## config.mk

```make
export PLATFORM = ihp-sg13g2
export DESIGN_NAME = auth_entry
export DESIGN_NICKNAME = d
export VERILOG_FILES = /design/src/rtl/auth_pkg.sv /design/src/rtl/auth_bit_collector.sv /design/src/rtl/auth_entry.sv
export SDC_FILE = /design/constraint.sdc
export NUM_CORES = 1
export LEC_CHECK = 0
export BUFFER_PORTS_ARGS = -buffer_cell sg13g2_buf_2
export CAP_MARGIN = 25
export CORE_MARGIN = 20
export CORE_UTILIZATION = 40
export CTS_CLUSTER_SIZE = 6
export DETAILED_ROUTE_END_ITERATION = 8
export PLACE_DENSITY_LB_ADDON = 0.1
export SYNTH_ARGS = -nofsm -noshare
export SYNTH_HDL_FRONTEND = slang
export SYNTH_SLANG_ARGS = --single-unit
export TNS_END_PERCENT = 100
```

## constraint.sdc

```tcl
create_clock -name clk -period 1.7 [get_ports clk]
set_clock_uncertainty 0.05 [all_clocks]
set_input_delay 0.17 -clock clk [delete_from_list [all_inputs] [get_ports clk]]
set_output_delay 0.17 -clock clk [all_outputs]
set_load 0.05 [all_outputs]
```

## src/rtl/auth_pkg.sv

```systemverilog
// Shared types and constants for the auth lock datapath: FSM state encoding,
// default code width and the comparator verdict decode.
package auth_pkg;

  typedef enum logic [2:0] {
    ST_ENROLL,
    ST_ENTRY,
    ST_CHECK,
    ST_OPEN,
    ST_LOCK
  } auth_state_t;

  localparam int AUTH_CODE_W = 4;

  // Verdict bus is {matched, unmatched}; only a clean match counts as a pass.
  localparam logic [1:0] VERDICT_MATCH = 2'b10;

  function automatic logic verdict_pass(input logic matched, input logic unmatched);
    return {matched, unmatched} == VERDICT_MATCH;
  endfunction

endpackage

```

## src/rtl/auth_bit_collector.sv

```systemverilog
// MSB-first serial-to-parallel shift register with a saturating bit count.
// Once W bits are held, further enabled bits are dropped and the code is frozen.
module auth_bit_collector #(
  parameter  int W  = 4,
  localparam int CW = $clog2(W + 1)
) (
  input  logic          clk,
  input  logic          rst,
  input  logic          clr,
  input  logic          en,
  input  logic          bit_in,
  output logic [W-1:0]  code,
  output logic [CW-1:0] cnt
);

  logic full;
  assign full = (cnt == CW'(W));

  always_ff @(posedge clk) begin
    if (rst || clr) begin
      code <= '0;
      cnt  <= '0;
    end else if (en && !full) begin
      code <= {code[W-2:0], bit_in};
      cnt  <= cnt + 1'b1;
    end
  end

endmodule

```

## src/rtl/auth_entry.sv

```systemverilog
// Code-entry controller: enrolls a setter code, collects guesses, strobes the
// comparator and acts on its verdict (unlock, count failures, timed lockout).
module auth_entry
  import auth_pkg::*;
#(
  parameter  int CODE_W         = AUTH_CODE_W,
  parameter  int MAX_TRIES      = 3,
  parameter  int LOCKOUT_CYCLES = 16,
  localparam int TW             = $clog2(MAX_TRIES + 1)
) (
  input  logic              clk,
  input  logic              rst,
  input  logic              bit_valid,
  input  logic              bit_in,
  input  logic              submit,
  input  logic              mode_set,
  input  logic              matched,
  input  logic              unmatched,
  output logic [CODE_W-1:0] s_code,
  output logic [CODE_W-1:0] g_code,
  output logic              check,
  output logic              enrolling,
  output logic              unlocked,
  output logic              locked_out,
  output logic [TW-1:0]     tries_left
);

  localparam int CW = $clog2(CODE_W + 1);
  localparam int LW = $clog2(LOCKOUT_CYCLES);

  auth_state_t state, state_nx;
  logic [TW-1:0] tries_nx;
  logic [LW-1:0] lock_cnt, lock_nx;
  logic [CW-1:0] s_cnt, g_cnt;
  logic          s_en, s_clr, g_en, g_clr;

  auth_bit_collector #(.W(CODE_W)) u_setter (
    .clk(clk), .rst(rst), .clr(s_clr), .en(s_en), .bit_in(bit_in),
    .code(s_code), .cnt(s_cnt)
  );

  auth_bit_collector #(.W(CODE_W)) u_guess (
    .clk(clk), .rst(rst), .clr(g_clr), .en(g_en), .bit_in(bit_in),
    .code(g_code), .cnt(g_cnt)
  );

  always_ff @(posedge clk) begin
    if (rst) begin
      state      <= ST_ENROLL;
      tries_left <= TW'(MAX_TRIES);
      lock_cnt   <= '0;
    end else begin
      state      <= state_nx;
      tries_left <= tries_nx;
      lock_cnt   <= lock_nx;
    end
  end

  // bit_valid qualifies bit_in for one cycle; submit is a one-cycle press that
  // only takes effect when no bit is offered in the same cycle.
  always_comb begin
    state_nx = state;
    tries_nx = tries_left;
    lock_nx  = lock_cnt;
    s_en     = 1'b0;
    s_clr    = 1'b0;
    g_en     = 1'b0;
    g_clr    = 1'b0;
    case (state)
      ST_ENROLL: begin
        s_en = bit_valid;
        if (bit_valid && s_cnt == CW'(CODE_W - 1)) begin
          state_nx = ST_ENTRY;
          g_clr    = 1'b1;
        end
      end
      ST_ENTRY: begin
        g_en = bit_valid;
        if (submit && !bit_valid && g_cnt == CW'(CODE_W)) state_nx = ST_CHECK;
      end
      ST_CHECK: begin
        g_clr = 1'b1;
        if (verdict_pass(matched, unmatched)) begin
          state_nx = ST_OPEN;
          tries_nx = TW'(MAX_TRIES);
        end else begin
          tries_nx = tries_left - 1'b1;
          lock_nx  = '0;
          state_nx = (tries_left == TW'(1)) ? ST_LOCK : ST_ENTRY;
        end
      end
      ST_OPEN: begin
        if (submit) begin
          if (mode_set) begin
            state_nx = ST_ENROLL;
            s_clr    = 1'b1;
          end else begin
            state_nx = ST_ENTRY;
          end
        end
      end
      ST_LOCK: begin
        if (lock_cnt == LW'(LOCKOUT_CYCLES - 1)) begin
          state_nx = ST_ENTRY;
          tries_nx = TW'(MAX_TRIES);
          lock_nx  = '0;
        end else begin
          lock_nx = lock_cnt + 1'b1;
        end
      end
      default: state_nx = ST_ENROLL;
    endcase
  end

  assign check      = (state == ST_CHECK);
  assign enrolling  = (state == ST_ENROLL);
  assign unlocked   = (state == ST_OPEN);
  assign locked_out = (state == ST_LOCK);

endmodule

```

==> impl_metrics.ini, run 1 <==
[sta]
max_freq_mhz = 750
final_max_slew_viol_count = 0
timing.final.crit_share_pct = 78.4
tns_ns = 0
rsz0062_at_grt = false
finalHoldWorstSlack_ns = 0.0916
setup_violations = 0
relSlewSlack_pct = 86.3
drv_fanout = 0
tightest_slew_ns = 0.344
finalWorstSetupSlack_ns = 0.367
hold_violations = 0
period_needed_ns = 1.33

[power_and_ir_drop]
p_total_mw = 1.01
vdd_ir_drop_max_v = 0.00256
powerDensity_nw_per_um2 = 373
power_leakage_nw = 182

[critical_path]
reg2reg_to = u_guess.cnt[2]
critPathLaunchType = register
max_stage_delay_ns = 0.35
crit_cells = 5
path_max_fanout = 7
critPathKind = register to register
path_cells = buf_1, nor3_2, nand4_1, o21ai_1, nor2_1
ff2ff_setup_slack_ns = 0.37
worstPathBufferInverterCount = 1
setup.worst_path.end_class = register
r2r_cells = 5
crit_required_ns = 1.71
path_delay_family = simple AND/OR/NAND/NOR gates
slowest_stage = o21ai_1
r2r-start = state[0]
crit_arrival_ns = 1.34

[place]
gp_congestion = 0.493
postPlaceCellArea_um2 = 2640
place_ws_ns = 0.365
hpwl_um = 3040
placed_cells = 187
io_buffers = 21

[routing]
ant_nets = 0
drtIter0Drc = 24
wl_per_cell_um = 20.0
vias = 1033
wl_um = 3860
vias_per_cell = 5.35
drc = 0
drt_first_pass_iters = 4

[job]
drv_cap = 0

[cells_and_area]
drive_gt1_share_pct = 15.5
fillCellCount = 341
fin_util_pct = 49.2
final_cell_count_no_fill = 193
areaGrowthSynthToFinish_pct = 13.3
regArea_um2 = 1130
multi_input_area_um2 = 1080
final_area_um2 = 2720
n_antenna_cell = 0
nNetsFinal = 202

[grt]
grt_max_degree = 9
grt_pass1_vias = 1056
antenna_found_initial = 0
grt-ovfl-total = 0
track_usage_pct = 4.04
grt_pass1_wl_um = 6250

[worst_hold_path]
hold_path_depth = 2
min-delay-start = rst
hold_class = input port to register
min_to = state[2]

[outcome]
status = completed

[floorplanning]
row_count = 19
well_tap_count = 0
start_util_pct = 43.5
die_y_um = 117
fp.coreArea_um2 = 5520
io-pin-count = 22
die_w_um = 117
die_area_um2 = 13800

[clocking]
clock-root-buffer = buf_4
cts_tree = done
clkSinkCount = 23
clockBufferDepth = 2
cts_resized = 0
cts.clk_slew.worst_paths_ns = 0.04
cts_inserted_buffers = 5
cts_hold_buf = 0
insertion_delay_ns = 0.19
htree_levels = 2
cts_setup_buffers = 0

[yosys]
ys_seq_area_share_pct = 47.0
syn_inst = 143
synth-seq-cells = 23
syn_area_per_cell_um2 = 16.8
yosys.cell_types.count = 29
syn-cell-area_um2 = 2400
yosys_warnings = 1
## registers in the layout (all words and copies together), names as in the netlist
signal         count
u_setter.code      4
tries_left         2
u_setter.cnt       3
state              3
u_guess.code       4
lock_cnt           4
u_guess.cnt        3
## logic make-up (layout without fill, tap and decap cells)
| family | after synthesis | count (layout) | share of synthesized area, % |
|---|---|---|---|
| and+or+nand+nor | 69 | 69 | 26.0 |
| AOI/OAI and AO/OA | 28 | 28 | 11.1 |
| DFF | 23 | 23 | 47.0 |
| buffers and inverters | 10 | 38 | 7.49 |
| xor gates and xnor gates | 6 | 6 | 3.63 |
| muxes | 6 | 6 | 4.54 |
| other | 1 | 23 | 0.303 |
## area by class of cell
type	count	area share, %
sequential	23	41.5
multi-input combinational	109	39.9
timing repair buffer	27	8.62
tie	23	6.15
clock buffer	5	2.67
inverter	5	1.00
clock inverter	1	0.200
## placed cells by master, fill, tap and decap left out, types with 2 or more instances in the layout
cell type / count
o21ai_1: 12
nand2_1: 9
buf_2: 21
nor2b_1: 11
xor2_1: 4
dfrbpq_1: 23
mux2_1: 6
nor2_1: 17
buf_1: 6
buf_4: 5
nand4_1: 3
tiehi: 23
nand3b_1: 3
nand3_1: 6
xnor2_1: 2
a21oi_1: 13
inv_1: 6
nand2b_1: 10
and2_1: 3
## power breakdown
part / switching, mW / total [mW] / internal [mW]
clock network: 0.112 / 0.222 / 0.110
logic: 0.0316 / 0.0520 / 0.0205
registers: 0.00556 / 0.740 / 0.734
## metal layers
metal	routed length, um	global-route usage [%]	vias to the layer above
Metal2	2120	10.0	443
Metal1	-	-	576
Metal4	48	0	0
Metal3	1690	6.57	14
Metal5	0	0	-
## Yosys cell counts
master	number	area (um^2)
nor2_1	17	123
nand3b_1	3	38.1
or2_1	1	9.07
nor4_2	1	21.8
nand4_1	3	32.7
a22oi_1	1	10.8
and3_1	1	12.7
nor2_2	1	10.9
and2_1	3	27.2
nand2_1	9	65.3
nor3_1	1	9.07
nor2b_1	11	99.8
a221oi_1	1	14.5
dfrbpq_1	23	1130
buf_2	1	9.07
xor2_1	4	58.1
nand2_2	1	10.9
o21ai_1	12	109
tiehi	1	7.26
a21o_1	1	12.7
buf_16	3	136
mux2_1	6	109
nand2b_1	10	90.7
a21oi_1	13	118
inv_1	5	27.2
nor3_2	1	16.3
nand3_1	6	54.4
buf_1	1	7.26
xnor2_1	2	29.0
## worst max-delay path by stage
stage | start | to
2_1_floorplan | state[2] | u_guess.cnt[0]
3_3_place_gp | state[0] | u_guess.cnt[2]
3_5_place_dp | state[0] | u_guess.cnt[2]
4_1_cts | state[0] | u_guess.cnt[2]
5_1_grt | state[0] | u_guess.code[0]
6_report | state[0] | u_guess.cnt[2]
No activity file was read; power rests on OpenSTA's default activity.
==> run 2: changes to the inputs <==
- ABC_AREA: default -> 1
- clock period: 1.7 -> 1.26 ns (I/O delays scaled with it)
==> run 2 against run 1 <==
First-iteration DRC count shrank 13%. Synthesized cell count grew 12%. Worst setup slack lost 0.23 ns. Clock-buffer cell count is the same. Core utilization grew 0.82 points. Worst hold slack lost 0.054 ns. Combinational power grew to 14 times the previous value. Global-route usage grew 0.13 points. Maximum frequency grew 19%. Via count grew 2.4%. Final area shrank 0.87%. Critical path type unchanged.
==> impl_metrics.ini, run 2 <==
[grt]
grt_pass1_vias = 1045
grt_max_degree = 9
track_usage_pct = 4.18
grt-ovfl-total = 0
antenna_found_initial = 0
grt_pass1_wl_um = 5970

[yosys]
synthTopCellsByCount = nand2_1 (30), inv_1 (24), dfrbpq_1 (23), a21oi_1 (18), o21ai_1 (15)
synth_mux_area_share_pct = 0
yosys_warnings = 1
synth-xor-area-share_pct = 0
syn-cell-area_um2 = 2250
ys_seq_area_share_pct = 50.0
netlist.top_cell.by_area = dfrbpq_1
yosysMostFrequentCell = nand2_1
synthTopCellsByArea = dfrbpq_1 (50%), nand2_1 (9.7%), a21oi_1 (7.2%)
syn_area_per_cell_um2 = 14.1
syn_inst = 160
synth_comb_area_leader = simple AND/OR/NAND/NOR gates
synth_compound_area_share_pct = 13.8
ys_dominant_reg_cell = dfrbpq_1
yosys.cell_types.count = 21
synth_top_area_share_pct = 50.0
synthSimpleGateAreaFrac_pct = 27.9
synth-seq-cells = 23

[job]
drv_cap = 0

[clocking]
clockBufferDepth = 2
clkSinkCount = 23
cts.clk_slew.worst_paths_ns = 0.04
clock-root-buffer = buf_4
htree_levels = 2
cts_tree = done
cts_inserted_buffers = 5
insertion_delay_ns = 0.19
cts_hold_buf = 0

[sta]
rsz0062_at_grt = false
finalHoldWorstSlack_ns = 0.0381
setup_violations = 0
hold_violations = 0
timing.final.crit_share_pct = 88.9
tns_ns = 0
relSlewSlack_pct = 89.0
tightest_slew_ns = 0.275
final_max_slew_viol_count = 0
max_freq_mhz = 893
period_needed_ns = 1.12
drv_fanout = 0

[critical_path]
crit_arrival_ns = 1.14
crit_required_ns = 1.28
critPathKind = register to register
ff2ff_setup_slack_ns = 0.14
critPathLaunchType = register
r2r_cells = 8
path_max_fanout = 8
setup.worst_path.end_class = register
r2r-start = state[1]
reg2reg_to = u_setter.code[0]

[floorplanning]
die_w_um = 115
fp.coreArea_um2 = 5380
well_tap_count = 0
start_util_pct = 41.9
die_y_um = 115
io-pin-count = 22
die_area_um2 = 13200
row_count = 19

[place]
io_buffers = 21
gp_congestion = 0.484
hpwl_um = 3050

[cells_and_area]
drive_gt1_share_pct = 21.0
n_antenna_cell = 0
final_cell_mix = nand2_1 (30), inv_1 (25), buf_2 (23), dfrbpq_1 (23), tiehi (23)
areaGrowthSynthToFinish_pct = 19.5
nNetsFinal = 219
layout_commonest_cell = nand2_1
top_regs = lock_cnt x4, u_guess.code x4, u_setter.code x4

[worst_hold_path]
min_to = state[2]
hold_class = input port to register
hold_path_depth = 2
min-delay-start = rst

[routing]
wl_um = 3730
vias_per_cell = 5.04
drtIter0Drc = 21
drt_first_pass_iters = 4
ant_nets = 0
wl_metal2_um = 1960
drc = 0
vias = 1058
wl_per_cell_um = 17.7
route.metal4.wl_um = 70
wl_metal3_um = 1690

[power_and_ir_drop]
powerDensity_nw_per_um2 = 822
vdd_ir_drop_max_v = 0.00535
power_leakage_nw = 175

[outcome]
status = completed
==> run 2: where the power goes <==
part	total, mW	switching (mW)	internal (mW)
clock	0.307	0.158	0.149
sequential	1.19	0.0590	1.13
combinational	0.714	0.485	0.229
==> run 2: cells by family (layout without fill, tap and decap cells) <==
family / Yosys count / in the layout
AOI/OAI and AO/OA: 34 / 34
buffers and inverters: 29 / 57
DFF: 23 / 23
other: 1 / 23
and+or+nand+nor: 73 / 73
==> run 2: metrics by stage <==
| stage | power [mW] | cell area, um^2 | std cells | util (%) | setup WS, ns |
|---|---|---|---|---|---|
| 2_1_floorplan | 1.75 | 2420 | 182 | - | 0.127 |
| 3_3_place_gp | 1.91 | 2610 | 204 | 48.6 | 0.143 |
| 3_5_place_dp | 1.92 | 2610 | 204 | 48.6 | 0.0974 |
| 4_1_cts | 2.23 | 2690 | 210 | 50.0 | 0.0706 |
| 5_1_grt | 2.34 | 2690 | 210 | 50.1 | 0.0340 |
| 6_report | 2.21 | 2690 | 210 | 50.1 | 0.140 |
==> run 2: final cells by class <==
type | instances | area, um^2
Timing Repair Buffer | 23 | 209
Clock buffer | 5 | 72.6
Tie cell | 23 | 167
Fill cell | 330 | 2690
Multi-Input combinational cell | 107 | 945
Clock inverter | 1 | 5.44
Inverter | 28 | 167
Sequential cell | 23 | 1130
==> run 2: worst max-delay path, cell delays in order (launching register included) <==
cell      delay [ns]
dfrbpq_1        0.21
inv_4           0.05
nand2_2         0.08
nor2_2          0.10
inv_2           0.05
nor3_2          0.13
buf_2           0.17
o21ai_1         0.08
a21oi_1         0.08
==> run 2: routing by layer <==
layer   track usage [%]  share of wire, %
Metal3             6.91                45
Metal5                0                 0
Metal2             10.2                53
Metal4                0               1.9
==> run 2: worst max path at each step <==
stage,slack [ns],from,end,cells past startpoint
after floorplan,0.13,state[2],state[0],7
after global placement,0.14,state[1],u_setter.code[2],8
after detailed placement,0.1,state[0],u_setter.code[0],8
after CTS,0.07,state[0],u_setter.code[0],8
after global routing,0.03,state[0],u_setter.code[0],8
final,0.14,state[1],u_setter.code[0],8
==> run 2: timing repair <==
item	in CTS	in global routing
setup buffers	0	0
setup endpoints to repair	0	2
hold endpoints to repair	0	0
gates resized for setup	0	1
==> run 3: changes to the inputs <==
- clock period: 1.26 -> 1 ns (I/O delays scaled with it)
==> run 3 against run 2 <==
The run now ends with negative setup slack unresolved. Sequential power is 27% higher. Die area stayed put. Final area is 17% higher. Final cell count is 16% higher. Worst setup slack worse by 0.17 ns. Non-clock buffer count is 31 higher. Sequential share of layout area is 5.8 points lower. Clock-buffer cell count is 2 higher. Global-route usage is 0.33 points higher. Total power is 45% higher. Worst hold slack worse by 0.029 ns. Critical path depth is 2 lower.
==> impl_metrics.ini, run 3 (synthesized netlist as in run 2, its figures left out) <==
[floorplanning]
row_count = 19
io-pin-count = 22
well_tap_count = 0
die_w_um = 115
die_y_um = 115
start_util_pct = 41.9
die_area_um2 = 13200
fp.coreArea_um2 = 5380

[critical_path]
crit_top_cell = buf_2
crit_required_ns = 0.85
critPathLaunchType = register
slowest_stage = dfrbpq_2
max_stage_delay_ns = 0.21
path_cells = inv_4, nand2_2, buf_2, nor2_2, buf_2, buf_8
crit_path_start = state[0]
critPathKind = register to output port
path_max_fanout = 5
setup.worst_path.end_class = output port
r2r-start = state[0]
crit_arrival_ns = 0.88

[grt]
track_usage_pct = 4.51
grt_pass1_vias = 1136
antenna_found_initial = 0
grt-ovfl-total = 0
grt_pass1_wl_um = 6450
grt_max_degree = 9

[routing]
vias = 1161
drtIter0Drc = 36
wl_per_cell_um = 17.2
drt_first_pass_iters = 4
drc = 0
ant_nets = 0
wl_um = 4180
vias_per_cell = 4.78

[sta]
timing.final.crit_share_pct = 103
rsz0062_at_grt = true
setup_violations = 1
finalWorstSetupSlack_ns = -0.0336
tns_ns = -0.0336
relSlewSlack_pct = 90.8
max_freq_mhz = 967
tightest_slew_ns = 0.232
drv_fanout = 0
period_needed_ns = 1.03
hold_violations = 0
final_max_slew_viol_count = 0

[clocking]
cts_hold_buf = 0
clockBufferDepth = 2
cts_tree = done
cts.clk_slew.worst_paths_ns = 0.05
insertion_delay_ns = 0.19
clkSinkCount = 23
cts_inserted_buffers = 5
htree_levels = 2
clock-root-buffer = buf_4

[cells_and_area]
n_antenna_cell = 0
fillCellCount = 313
final_cell_mix = buf_2 (26), inv_1 (23), buf_1 (23), tiehi (23)
final_area_um2 = 3150
nNetsFinal = 250
top_regs = lock_cnt x4, u_guess.code x4, u_setter.code x4
areaGrowthSynthToFinish_pct = 39.6
layout_commonest_cell = buf_2
fin_util_pct = 58.5
drive_gt1_share_pct = 33.3

[worst_hold_path]
hold_class = input port to register
min-delay-start = rst

[place]
place_ws_ns = -0.0310
hpwl_um = 3160
gp_congestion = 0.474
postPlaceCellArea_um2 = 2730
io_buffers = 21

[power_and_ir_drop]
powerDensity_nw_per_um2 = 1020
power_leakage_nw = 154
vdd_ir_drop_max_v = 0.0117

[job]
drv_cap = 0

[outcome]
failed_checks = negative setup slack
status = finished, violations left
[run 3: cell types whose count changed in the layout (fill, tap and decap cells not counted), moves of 3 or more]
| cell | previous run | this run |
|---|---|---|
| a21oi_1 | 18 | 13 |
| a21oi_2 | 0 | 5 |
| buf_1 | 0 | 23 |
| buf_2 | 23 | 26 |
| buf_8 | 0 | 6 |
| dfrbpq_1 | 23 | 19 |
| dfrbpq_2 | 0 | 4 |
| nand2_1 | 30 | 19 |
| nand2_2 | 4 | 15 |
| nor2_1 | 14 | 11 |
| nor2_2 | 2 | 5 |
[run 3: worst paths after layout]
path | slack (ns) | endpoint | cells after the start
max | -0.03 | locked_out | 6
min reg2reg | 0.25 | u_setter.code[3] | 2
max reg2reg | 0 | tries_left[1] | 8
min | 0.009 | state[2] | 2
[run 3: stage by stage]
| step | power (mW) | hold slack [ns] | instances |
|---|---|---|---|
| final | 3.21 | 0.00863 | 243 |
| after global routing | 3.39 | 0.00124 | 243 |
| after CTS | 3.01 | 0.00396 | 232 |
| after detailed placement | 2.51 | 0.214 | 215 |
| after global placement | 2.50 | 0.218 | 215 |
| after floorplan | 2.23 | 0.103 | 182 |
[run 3: layout make-up]
| cell class | instances | area (um^2) | share of cell area [%] |
|---|---|---|---|
| clock inverters | 1 | 5.44 | 0.173 |
| repair buffers | 54 | 544 | 17.3 |
| multi-input cells | 107 | 1030 | 32.9 |
| tie cells | 23 | 167 | 5.31 |
| inverters | 28 | 174 | 5.54 |
| clock buffers | 7 | 87.1 | 2.77 |
| flip-flops and latches | 23 | 1130 | 36.0 |
[run 3: report_power, final]
| group | internal, mW | switching, mW | total, mW |
|---|---|---|---|
| registers | 1.44 | 0.0726 | 1.51 |
| clock network | 0.210 | 0.210 | 0.420 |
| logic | 0.552 | 0.731 | 1.28 |
| total | 2.20 | 1.01 | 3.21 |
[run 3: routing by layer]
layer	routed length, um	track usage, %	up-vias
Metal2	2410	11.6	488
Metal4	14	0	0
Metal3	1760	6.96	4
Metal1	-	-	669
Metal5	0	0	-
[run 3: repair_timing]
action,CTS,global route
endpoints found under the setup margin,17,26
resized for setup,7,34
setup buffers,9,11
pin swaps,4,13
[run 3: worst max-delay path: cells and delay by family (launching register included)]
kind / cells / cell delay [ns]
buffers and inverters: 4 / 0.31
DFF: 1 / 0.21
and+or+nand+nor: 2 / 0.16
